`src/rtl/hovalaag_input_fifo.sv`:
```
// hovalaag_input_fifo
// Dual show-ahead input buffer that feeds the IN1/IN2 ports of the Hovalaag
// CPU core. A host pushes WIDTH-bit words into one of two independent FIFOs.
// The CPU consumes them through the IN1_adv/IN2_adv strobes, which are
// qualified by the core's clk_en. Underflow and overflow are sticky per
// channel, so a stalled or misbehaving program can be spotted afterwards.
//
// Ports:
//   clk, rst            clock; synchronous active-high reset
//   clk_en              CPU clock enable; gates consumption only
//   flush               synchronous clear of both FIFOs and all flags
//   wr_en, wr_sel       host write strobe; channel select (0 = ch1, 1 = ch2)
//   wr_data             word to push
//   wr_ready            selected channel is not full (combinational)
//   IN1, IN2            head word of each channel, 0 when empty
//   IN1_adv, IN2_adv    CPU consume strobes
//   in1_count/in2_count occupancy of each channel
//   in1_empty/in2_empty occupancy is zero
//   underflow/overflow  sticky error flags, bit0 = ch1, bit1 = ch2
module hovalaag_input_fifo #(
    parameter int DEPTH_LOG2 = 4,
    parameter int WIDTH      = 12
) (
    input  logic                  clk,
    input  logic                  rst,
    input  logic                  clk_en,
    input  logic                  flush,
    input  logic                  wr_en,
    input  logic                  wr_sel,
    input  logic [WIDTH-1:0]      wr_data,
    output logic                  wr_ready,
    output logic [WIDTH-1:0]      IN1,
    input  logic                  IN1_adv,
    output logic [WIDTH-1:0]      IN2,
    input  logic                  IN2_adv,
    output logic [DEPTH_LOG2:0]   in1_count,
    output logic [DEPTH_LOG2:0]   in2_count,
    output logic                  in1_empty,
    output logic                  in2_empty,
    output logic [1:0]            underflow,
    output logic [1:0]            overflow
);

    localparam int DEPTH = 1 << DEPTH_LOG2;
    localparam logic [DEPTH_LOG2:0] FULL_COUNT = {1'b1, {DEPTH_LOG2{1'b0}}};

    // Per-channel views of the shared controls, index 0 = ch1, 1 = ch2.
    logic [1:0]                   sel_hit;
    logic [1:0]                   adv;
    logic [1:0][WIDTH-1:0]        head;
    logic [1:0][DEPTH_LOG2:0]     count;
    logic [1:0]                   full;

    assign sel_hit = {wr_sel, ~wr_sel};
    assign adv     = {IN2_adv, IN1_adv};

    for (genvar c = 0; c < 2; c++) begin : g_chan
        logic [WIDTH-1:0]      mem [DEPTH];
        logic [DEPTH_LOG2-1:0] wptr;
        logic [DEPTH_LOG2-1:0] rptr;
        logic [DEPTH_LOG2:0]   cnt;
        logic                  ovf;
        logic                  unf;
        logic                  push_req;
        logic                  pop_req;
        logic                  push;
        logic                  pop;
        logic                  is_empty;
        logic                  is_full;

        // Fullness and emptiness come from the pre-edge count, so a push
        // into a full FIFO is refused even if a pop happens on the same edge,
        // and a pop of an empty FIFO is an underflow even alongside a push.
        assign is_empty = (cnt == '0);
        assign is_full  = (cnt == FULL_COUNT);
        assign push_req = wr_en & sel_hit[c];
        assign pop_req  = clk_en & adv[c];
        assign push     = push_req & ~is_full & ~rst & ~flush;
        assign pop      = pop_req & ~is_empty & ~rst & ~flush;

        // Storage has no reset; stale entries are never visible because the
        // head is masked to 0 whenever the count is zero.
        always_ff @(posedge clk) begin
            if (push) begin
                mem[wptr] <= wr_data;
            end
        end

        // Pointers, occupancy and sticky flags; rst and flush both clear all.
        always_ff @(posedge clk) begin
            if (rst || flush) begin
                wptr <= '0;
                rptr <= '0;
                cnt  <= '0;
                ovf  <= 1'b0;
                unf  <= 1'b0;
            end else begin
                if (push) begin
                    wptr <= wptr + 1'b1;
                end
                if (pop) begin
                    rptr <= rptr + 1'b1;
                end
                if (push && !pop) begin
                    cnt <= cnt + 1'b1;
                end else if (pop && !push) begin
                    cnt <= cnt - 1'b1;
                end
                if (push_req && is_full) begin
                    ovf <= 1'b1;
                end
                if (pop_req && is_empty) begin
                    unf <= 1'b1;
                end
            end
        end

        assign head[c]      = is_empty ? '0 : mem[rptr];
        assign count[c]     = cnt;
        assign full[c]      = is_full;
        assign overflow[c]  = ovf;
        assign underflow[c] = unf;
    end

    assign IN1       = head[0];
    assign IN2       = head[1];
    assign in1_count = count[0];
    assign in2_count = count[1];
    assign in1_empty = (count[0] == '0);
    assign in2_empty = (count[1] == '0);
    assign wr_ready  = wr_sel ? ~full[1] : ~full[0];

endmodule

```
`config.mk`:
```
export PLATFORM = ihp-sg13g2
export DESIGN_NAME = hovalaag_input_fifo
export DESIGN_NICKNAME = d
export VERILOG_FILES = /design/src/rtl/hovalaag_input_fifo.sv
export SDC_FILE = /design/constraint.sdc
export NUM_CORES = 1
export LEC_CHECK = 0
export BUFFER_PORTS_ARGS = -buffer_cell sg13g2_buf_2
export CORE_MARGIN = 20
export CORE_UTILIZATION = 50
export CTS_CLUSTER_SIZE = 5
export DETAILED_ROUTE_END_ITERATION = 7
export PLACE_DENSITY = 0.72
export SLEW_MARGIN = 20
export SYNTH_ARGS = -nofsm -noshare
export SYNTH_HDL_FRONTEND = slang
export SYNTH_SLANG_ARGS = --single-unit
```
`constraint.sdc`:
```
create_clock -name clk -period 1.84 [get_ports clk]
set_input_delay 0.184 -clock clk [delete_from_list [all_inputs] [get_ports clk]]
set_output_delay 0.184 -clock clk [all_outputs]
set_load 0.005 [all_outputs]
```
==> impl_metrics.csv, run 1 <==
group,metric,value,unit
status,status,"finished, violations left",
status,violations,"fanout limit",
pwr,power.density,575,nW/µm²
final_layout,num_antenna_cells,0,
timing,tns,0,ns
yosys,ys_warn_count,1,
clocking,ctsLongestPathBuffers,3,
clocking,cts_root_buffer,"buf_8",
global_routing,gr-total-overflow,0,
timing,drv_fanout,1,
route,wl_per_cell,30.8,µm
pwr,ir_drop,12.1,mV
timing,rsz0062_at_grt,"yes",
clocking,clkTransAtPathRegs,0.02,ns
clocking,clock_latency,0.41,ns
worst_setup_path,worst_setup_path_end_kind,"output pin",
pwr,p_sw,3.83,mW
yosys,ys_seq_area_share,57.0,%
timing,slew_viol_final,0,
min_path,worstHoldPathType,"in -> reg",
timing,fin_crit_sh,94.5,%
floorplan,start_util,51.0,%
pwr,clkPwrFrac,47.5,%
clocking,cts_tree,"built",
yosys,syn_area_per_cell,27.8,µm²
route,first_pass_iters,4,
timing,finalSetupViolCount,0,
clocking,clkSinkCount,422,
timing,hold_ws,0.0354,ns
worst_setup_path,cp_max_fo,6,
placed_design,io_buffers,60,
worst_setup_path,crit_buf_inv,3,
route,via_per_inst,5.78,
flow_run,cap_viol_max_count,0,
final_layout,nets,1917,
floorplan,tapCellCount,0,
global_routing,grt_usage,8.13,%
timing,max_slew_margin,81.6,%
worst_setup_path,r2r_cells,7,
pwr,power_frac_comb,3.1,%
floorplan,dieArea,95600,µm²
global_routing,grt_max_degree,17,
worst_setup_path,cp_slowest_cell,"mux4_1",
final_layout,final_common_cell,"tiehi",
clocking,numCtsBuffers,102,
final_layout,drive_gt1_share,14.3,%
worst_setup_path,rr_startpoint,"in1_count[0]$_SDFFE_PP0P_",
worst_setup_path,cp.required,1.66,ns
final_layout,layout_common_cells,"tiehi (422), dfrbpq_1 (418), mux2_1 (388), mux4_1 (120), buf_16 (112)",
worst_setup_path,r2r-end,"g_chan[0].mem[8][0]$_DFFE_PP_",
timing,tightest_slew,0.461,ns
timing,fin_skew,0.00649,ns
worst_setup_path,r2r_slack,0.14,ns
worst_setup_path,cp-endpoint,"IN1[2]",
placed_design,place.gp.congestion,0.469,
route,vias,11023,
floorplan,fp-row-count,70,
pwr,cellInternalPower,22.0,mW
route,drc,0,
pwr,seqPwrFrac,49.4,%
pwr,switching_share,14.8,%
timing,finalHoldViolCount,0,
clocking,htree_levels,4,
global_routing,grt_pass1_vias,12380,
worst_setup_path,max_stage_delay,0.27,ns
final_layout,fillCellCount,3122,
floorplan,core,71100,µm²
yosys,syn_inst,1306,
placed_design,dp_hpwl,43800,µm
yosys,syn_area,36300,µm²
timing,min_period,1.74,ns
worst_setup_path,cp_common_cell,"mux4_1",
worst_setup_path,cpLargestDelayFamily,"multiplexers",
route,wirelength,58700,µm
worst_setup_path,critPathArrivalTime,1.55,ns
route,postRouteAntennaNets,0,
floorplan,die_w,309,µm
yosys,ys_ff_latch,422,
pwr,total_power,25.8,mW
pwr,power.leakage,2010,nW
timing,fmax,575,MHz
yosys,yosysUniqueCellTypes,36,
global_routing,grt_pass1_wl,90600,µm
floorplan,io_pins,61,
final_layout,syn2layout_area_growth,24.0,%
route,first_iter_violations,359,
yosys,synth_ff_type,"dfrbpq_1",
worst_setup_path,cp.depth,6,
worst_setup_path,crit_type,"reg -> out",
global_routing,antenna_found_initial,0,
worst_setup_path,crit_path_start_kind,"flop",
placed_design,pre_cts_ws,0.0870,ns
floorplan,die_h,309,µm
worst_setup_path,path_cells,"buf_8 > buf_4 > mux4_1 > mux4_1 > nor2b_1 > buf_2",
timing,setup_ws,0.102,ns
## kinds of logic (layout without fill, tap and decap cells)
kind of cell / count (synthesis) / count (layout) / share of synthesized area [%]
mux: 508 / 508 / 32.0
flops: 422 / 422 / 57.0
buf+inv: 173 / 353 / 5.32
simple gates: 163 / 163 / 4.25
xor+xnor: 22 / 22 / 0.881
compound gates: 17 / 17 / 0.470
other cells: 1 / 422 / 0.0200
## worst min path at each step
stage,start,endpoint,slack [ns],cells past startpoint
finish,wr_data[9],g_chan[0].mem[0][9]$_DFFE_PP_,0.04,2
global route,wr_data[9],g_chan[0].mem[0][9]$_DFFE_PP_,0.003,2
CTS,wr_data[6],g_chan[0].mem[1][6]$_DFFE_PP_,0.0008,2
detailed placement,g_chan[0].unf$_SDFFE_PP0P_,g_chan[0].unf$_SDFFE_PP0P_,0.28,2
global placement,g_chan[0].unf$_SDFFE_PP0P_,g_chan[0].unf$_SDFFE_PP0P_,0.27,2
floorplan,g_chan[0].ovf$_SDFFE_PP0P_,g_chan[0].ovf$_SDFFE_PP0P_,0.26,2
## worst register-to-register path, stage by stage (launching register included)
cell and delay [ns]:
dfrbpq_1 0.26, nor4_2 0.09, buf_1 0.13, and2_2 0.14
nor4_2 0.27, nand2_2 0.34, buf_1 0.19, mux2_1 0.16
## state kept, by name (all words and copies together) (netlist names), named ones only
name	flops
in1_count	5
g_chan.mem	384
g_chan.ovf	2
g_chan.rptr	8
g_chan.unf	2
in2_count	5
g_chan.wptr	8
## cells in the mapped netlist (16+ instances only)
library cell | count | area share [%]
buf_1 | 89 | 1.8
buf_2 | 27 | 0.68
buf_4 | 31 | 1.2
buf_8 | 18 | 1.2
dfrbpq_1 | 422 | 57
mux2_1 | 388 | 19
mux4_1 | 120 | 13
nand2_1 | 17 | 0.34
nand2_2 | 17 | 0.51
nor2_1 | 41 | 0.82
nor2b_1 | 28 | 0.70
xnor2_1 | 16 | 0.64
## stage by stage
step / area [µm²] / instances / util, %
global placement: 39500 / 1786 / 55.6
floorplan: 39300 / 1727 / -
finish: 44900 / 1907 / 63.2
CTS: 44900 / 1905 / 63.1
global route: 44900 / 1907 / 63.2
detailed placement: 39500 / 1786 / 55.6
## final cells by class
class | instances | area [µm²] | share of cell area, %
clock buffers | 114 | 5130 | 11.4
multi-input cells | 710 | 13600 | 30.4
flip-flops and latches | 422 | 20700 | 46.0
inverters | 5 | 27.2 | 0.0606
repair buffers | 234 | 2400 | 5.34
tie cells | 422 | 3060 | 6.81
## layer usage
layer   GRT usage (%)  wire, µm  vias to the layer above
Metal5              0         0                        -
Metal4              0       470                        0
Metal3           12.9     24900                       54
Metal2           20.4     33300                     5011
Metal1              -         -                     5958
## power groups by stage
stage,Sequential (mW),Clock (mW),Combinational [mW]
finish,12.8,12.3,0.806
global route,12.8,12.7,0.887
CTS,12.8,12.3,0.796
detailed placement,12.9,0,0.780
global placement,12.8,0,0.770
floorplan,12.8,0,0.617
## what timing repair did
action,in CTS,in global routing
gates resized for setup,22,15
pin swaps,0,1
setup buffers,0,1
setup endpoints to repair,25,27
endpoints found under the hold margin,14,1
cloned,0,0
hold buffers,5,1
Power figures use the tool's default switching activity.
==> run 2, diff against run 1 <==
--- a/config.mk
+++ b/config.mk
@@ -8,6 +8,7 @@
 export BUFFER_PORTS_ARGS = -buffer_cell sg13g2_buf_2
 export CORE_MARGIN = 20
 export CORE_UTILIZATION = 50
+export CTS_BUF_LIST = sg13g2_buf_16
 export CTS_CLUSTER_SIZE = 5
 export DETAILED_ROUTE_END_ITERATION = 7
 export PLACE_DENSITY = 0.72
==> run 2 against run 1 <==
  * The flow still finishes with violations (fanout limit)
  * Combinational power decreased by 1%
  * Via count decreased by 0.25%
  * Die area unchanged
  * First-iteration DRC count decreased by 4.2%
  * Cell count decreased by 0.37%
  * Maximum frequency decreased by 1.4%
  * Setup slack got worse by 0.025 ns
  * Sequential power about the same
==> impl_metrics.csv, run 2 (synthesis gave the netlist of run 1 again) <==
group,metric,value,unit
final_layout,layout_common_cells,"tiehi (422), dfrbpq_1 (421), mux2_1 (388), mux4_1 (120), buf_16 (113)",
placed_design,placed_cells,1786,
final_layout,biggestRegsByFlops,"g_chan.mem (384), g_chan.rptr (8), g_chan.wptr (8)",
pwr,power.leakage,2020,nW
clocking,htree_levels,4,
worst_setup_path,critPathArrivalTime,1.96,ns
route,route.metal4.wl,207,µm
floorplan,io_pins,61,
flow_run,cap_viol_max_count,0,
route,wl_metal2,33600,µm
final_layout,largest-register,"g_chan.mem",
timing,min_period,1.76,ns
clocking,numCtsBuffers,102,
timing,drv_fanout,1,
route,drc,0,
placed_design,place.gp.congestion,0.469,
placed_design,dp_hpwl,43800,µm
final_layout,regArea,20700,µm²
timing,slew_viol_final,0,
timing,fin_crit_sh,95.8,%
pwr,power.density,577,nW/µm²
timing,tns,0,ns
placed_design,io_buffers,60,
min_path,worstHoldPathType,"in -> reg",
timing,rsz0062_at_grt,"no",
clocking,cts_root_buffer,"buf_16",
global_routing,antenna_found_initial,0,
clocking,clkTransAtPathRegs,0.02,ns
clocking,cts_tree,"built",
timing,finalHoldViolCount,0,
route,vias,10995,
final_layout,num_antenna_cells,0,
floorplan,tapCellCount,0,
timing,tightest_slew,0.456,ns
min_path,hold_depth,2,
timing,hold_ws,0.0924,ns
final_layout,largest_reg_flops,384,
final_layout,syn2layout_area_growth,23.4,%
route,first_iter_violations,344,
status,status,"finished, violations left",
timing,fmax,567,MHz
worst_setup_path,cp.required,2.04,ns
route,routed.top_layer,"Metal5",
worst_setup_path,r2r_cells,7,
worst_setup_path,r2r_slack,0.08,ns
timing,max_slew_margin,81.8,%
global_routing,gr-total-overflow,0,
clocking,clkSinkCount,422,
global_routing,grt_max_degree,17,
global_routing,grt_pass1_wl,90600,µm
final_layout,multiInputGateArea,13600,µm²
pwr,ir_drop,12.1,mV
worst_setup_path,cp_max_fo,8,
worst_setup_path,crit_type,"reg -> reg",
timing,finalSetupViolCount,0,
final_layout,finalNonFillerCells,1900,
route,wl_metal3,24800,µm
final_layout,fillCellCount,3138,
route,via_per_inst,5.79,
route,postRouteAntennaNets,0,
final_layout,drive_gt1_share,13.9,%
final_layout,fin_util,62.9,%
route,wirelength,58700,µm
clocking,cts_setup_buffers,0,
clocking,clock_latency,0.32,ns
floorplan,start_util,51.0,%
route,first_pass_iters,4,
final_layout,nets,1910,
timing,fin_skew,0.00656,ns
floorplan,dieArea,95600,µm²
floorplan,core,71100,µm²
final_layout,final_common_cell,"tiehi",
global_routing,grt_pass1_vias,12368,
route,wl_per_cell,30.9,µm
global_routing,grt_usage,8.13,%
floorplan,fp-row-count,70,
floorplan,die_w,309,µm
worst_setup_path,worst_setup_path_end_kind,"flop",
floorplan,die_h,309,µm
clocking,ctsLongestPathBuffers,3,
worst_setup_path,crit_path_start_kind,"flop",
status,violations,"fanout limit",
## run 2: cell count changes in the layout (fill, tap and decap cells not counted), moves of 2 or more
cell           change
buf_8              -7
dfrbpq_1           +3
dlygate4sd3_1      -6
buf_1              +5
buf_4              -2
dfrbpq_2           -3
## run 2: per-layer routing
layer   vias to the layer above  track usage (%)
Metal5                        -                0
Metal4                        4                0
Metal3                       60             13.0
Metal2                     4982             20.3
Metal1                     5949                -
## run 2: path summary, 6_finish.rpt
check	startpoint	end
worst max-delay path	in1_count[0]$_SDFFE_PP0P_	g_chan[0].mem[8][0]$_DFFE_PP_
worst min-delay path	wr_data[10]	g_chan[0].mem[14][10]$_DFFE_PP_
worst max register to register	in1_count[0]$_SDFFE_PP0P_	g_chan[0].mem[8][0]$_DFFE_PP_
worst min register to register	g_chan[0].unf$_SDFFE_PP0P_	g_chan[0].unf$_SDFFE_PP0P_
## run 2: repair_timing
| action | CTS | global route |
|---|---|---|
| pin swaps | 0 | 1 |
| resized for setup | 7 | 10 |
| hold buffers | 0 | 0 |
| endpoints found under the setup margin | 11 | 33 |
## run 2: cell type report
type                    count  area share, %
clock buffers             113           11.5
flip-flops and latches    422           46.2
multi-input cells         710           30.5
repair buffers            227           4.92
clock inverters             1         0.0243
tie cells                 422           6.84
inverters                   5         0.0608
## run 2: stage by stage
step	instance area (µm²)	power (mW)	worst slack, ns
2_1_floorplan	39300	13.4	0.445
3_3_place_gp	39500	13.6	0.191
3_5_place_dp	39500	13.6	0.0870
4_1_cts	44700	25.9	0.00198
5_1_grt	44800	26.4	0.00169
6_report	44800	25.8	0.0772
## run 2: power by group
| group | internal (mW) | total (mW) | switching [mW] |
|---|---|---|---|
| clock network | 8.88 | 12.3 | 3.40 |
| registers | 12.7 | 12.8 | 0.0705 |
| logic | 0.423 | 0.794 | 0.370 |
## run 2: worst max-delay path: stages (launching register included)
cell,delay (ns)
dfrbpq_1,0.26
nor4_2,0.09
buf_1,0.13
and2_2,0.14
nor4_2,0.30
nand2_2,0.35
buf_1,0.19
mux2_1,0.16
==> run 3, diff against run 2 <==
--- a/config.mk
+++ b/config.mk
@@ -12,6 +12,7 @@
 export CTS_CLUSTER_SIZE = 5
 export DETAILED_ROUTE_END_ITERATION = 7
 export PLACE_DENSITY = 0.72
+export RECOVER_POWER = 25
 export SLEW_MARGIN = 20
 export SYNTH_ARGS = -nofsm -noshare
 export SYNTH_HDL_FRONTEND = slang
==> run 3 against run 2 <==
  * The run still ends with fanout limit unresolved
  * Cell area decreased by 0.15%
  * Total power about the same
  * Die area did not move
  * Highest routed layer unchanged
  * Largest cell class unchanged
  * Largest power group unchanged
==> impl_metrics.csv, run 3 (synthesis gave the netlist of run 1 again) <==
group,metric,value,unit
timing,fin_crit_sh,93.8,%
clocking,hold_buffers,0,
clocking,cts_tree,"built",
worst_setup_path,cp.required,1.66,ns
global_routing,grt_pass1_wl,90600,µm
worst_setup_path,cp-endpoint,"IN1[10]",
timing,drv_fanout,1,
global_routing,grt_max_degree,17,
timing,fmax,580,MHz
floorplan,dieArea,95600,µm²
final_layout,final_common_cell,"tiehi",
placed_design,io_buffers,60,
route,drc,0,
final_layout,finalNonFillerCells,1900,
route,postRouteAntennaNets,0,
floorplan,fp-row-count,70,
timing,tns,0,ns
final_layout,largest-register,"g_chan.mem",
final_layout,drive_gt1_share,12.4,%
floorplan,tapCellCount,0,
floorplan,io_pins,61,
global_routing,grt_pass1_vias,12368,
global_routing,antenna_found_initial,0,
placed_design,placed_cells,1786,
flow_run,cap_viol_max_count,0,
timing,rsz0062_at_grt,"no",
final_layout,layout_common_cells,"tiehi (422), dfrbpq_1 (421), mux2_1 (388), buf_1 (127), mux4_1 (120)",
clocking,numCtsBuffers,102,
worst_setup_path,cp_max_fo,7,
floorplan,die_h,309,µm
final_layout,biggestRegsByFlops,"g_chan.mem (384), g_chan.rptr (8), g_chan.wptr (8)",
worst_setup_path,worst_setup_path_end_kind,"output pin",
timing,finalSetupViolCount,0,
pwr,power.density,578,nW/µm²
worst_setup_path,path_cells,"buf_4 > mux4_1 > mux4_1 > nor2b_1 > buf_2",
route,first_pass_iters,4,
worst_setup_path,r2r-end,"g_chan[0].mem[14][4]$_DFFE_PP_",
route,route.metal4.wl,243,µm
worst_setup_path,critPathArrivalTime,1.54,ns
pwr,power.leakage,2020,nW
global_routing,gr-total-overflow,0,
worst_setup_path,cp_slowest_cell,"dfrbpq_1",
timing,tightest_slew,0.458,ns
placed_design,place.gp.congestion,0.469,
clocking,cts_setup_buffers,0,
status,status,"finished, violations left",
route,vias,11008,
clocking,htree_levels,4,
worst_setup_path,r2r_slack,0.13,ns
final_layout,fillCellCount,3157,
worst_setup_path,crit_type,"reg -> out",
route,wirelength,58600,µm
route,wl_metal2,33400,µm
route,via_per_inst,5.79,
worst_setup_path,r2r_cells,7,
final_layout,num_antenna_cells,0,
route,first_iter_violations,339,
timing,fin_skew,0.00649,ns
final_layout,syn2layout_area_growth,23.3,%
final_layout,largest_reg_flops,384,
route,wl_metal3,24900,µm
final_layout,nets,1910,
timing,finalHoldViolCount,0,
timing,min_period,1.73,ns
placed_design,dp_hpwl,43800,µm
timing,max_slew_margin,81.7,%
worst_setup_path,rr_startpoint,"in1_count[0]$_SDFFE_PP0P_",
worst_setup_path,crit_path_start_kind,"flop",
min_path,worstHoldPathType,"in -> reg",
clocking,ctsLongestPathBuffers,3,
clocking,clock_latency,0.32,ns
pwr,ir_drop,12.1,mV
worst_setup_path,cp_common_cell,"mux4_1",
floorplan,start_util,51.0,%
floorplan,die_w,309,µm
floorplan,core,71100,µm²
global_routing,grt_usage,8.13,%
timing,slew_viol_final,0,
clocking,clkTransAtPathRegs,0.02,ns
worst_setup_path,max_stage_delay,0.28,ns
clocking,cts_root_buffer,"buf_16",
status,violations,"fanout limit",
clocking,clkSinkCount,422,
route,wl_per_cell,30.8,µm
run 3: report_power, final:
part,switching (mW),internal [mW]
logic,0.370,0.422
clock network,3.40,8.88
registers,0.0706,12.7
total,3.84,22.0
run 3: final cells by class:
cell class	instances	area, µm²	area share, %
inverter	5	27.2	0.0609
clock buffer	113	5130	11.5
timing repair buffer	227	2170	4.85
tie	422	3060	6.85
sequential	422	20700	46.3
multi-input combinational	710	13600	30.5
clock inverter	1	10.9	0.0244
run 3: how the worst min path moves through the flow:
stage / from / to / slack [ns] / cells past startpoint
after floorplan: g_chan[0].ovf$_SDFFE_PP0P_ / g_chan[0].ovf$_SDFFE_PP0P_ / 0.26 / 2
after global placement: g_chan[0].unf$_SDFFE_PP0P_ / g_chan[0].unf$_SDFFE_PP0P_ / 0.27 / 2
after detailed placement: g_chan[0].unf$_SDFFE_PP0P_ / g_chan[0].unf$_SDFFE_PP0P_ / 0.28 / 2
after CTS: wr_data[10] / g_chan[0].mem[11][10]$_DFFE_PP_ / 0.05 / 2
after global routing: wr_data[10] / g_chan[0].mem[11][10]$_DFFE_PP_ / 0.06 / 2
final: wr_data[10] / g_chan[0].mem[14][10]$_DFFE_PP_ / 0.09 / 2
run 3: what timing repair did:
item,in CTS,in global routing
pin swaps,0,1
endpoints found under the setup margin,11,33
resized for setup,7,10
run 3: through the flow:
stage,cell area (µm²),power [mW],hold WS [ns],worst slack [ns],util (%)
after global routing,44700,26.4,0.0571,0.00170,62.8
final,44700,25.8,0.0909,0.115,62.8
after CTS,44700,25.9,0.0521,0.00198,62.9
after floorplan,39300,13.4,0.260,0.445,-
after detailed placement,39500,13.6,0.280,0.0870,55.6
after global placement,39500,13.6,0.274,0.191,55.6
run 3: worst max-delay path: cells and delay by family, from the launching register on:
family,cells,cell delay (ns)
AND/OR/NAND/NOR,1,0.10
flip-flops,1,0.28
multiplexers,2,0.54
buffers and inverters,2,0.30
run 3: layer usage:
metal	GRT usage, %	vias up	share of wire, %
Metal2	20.3	5009	57
Metal5	0	-	0.020
Metal1	-	5947	-
Metal4	0	2	0.41
Metal3	13.0	50	43
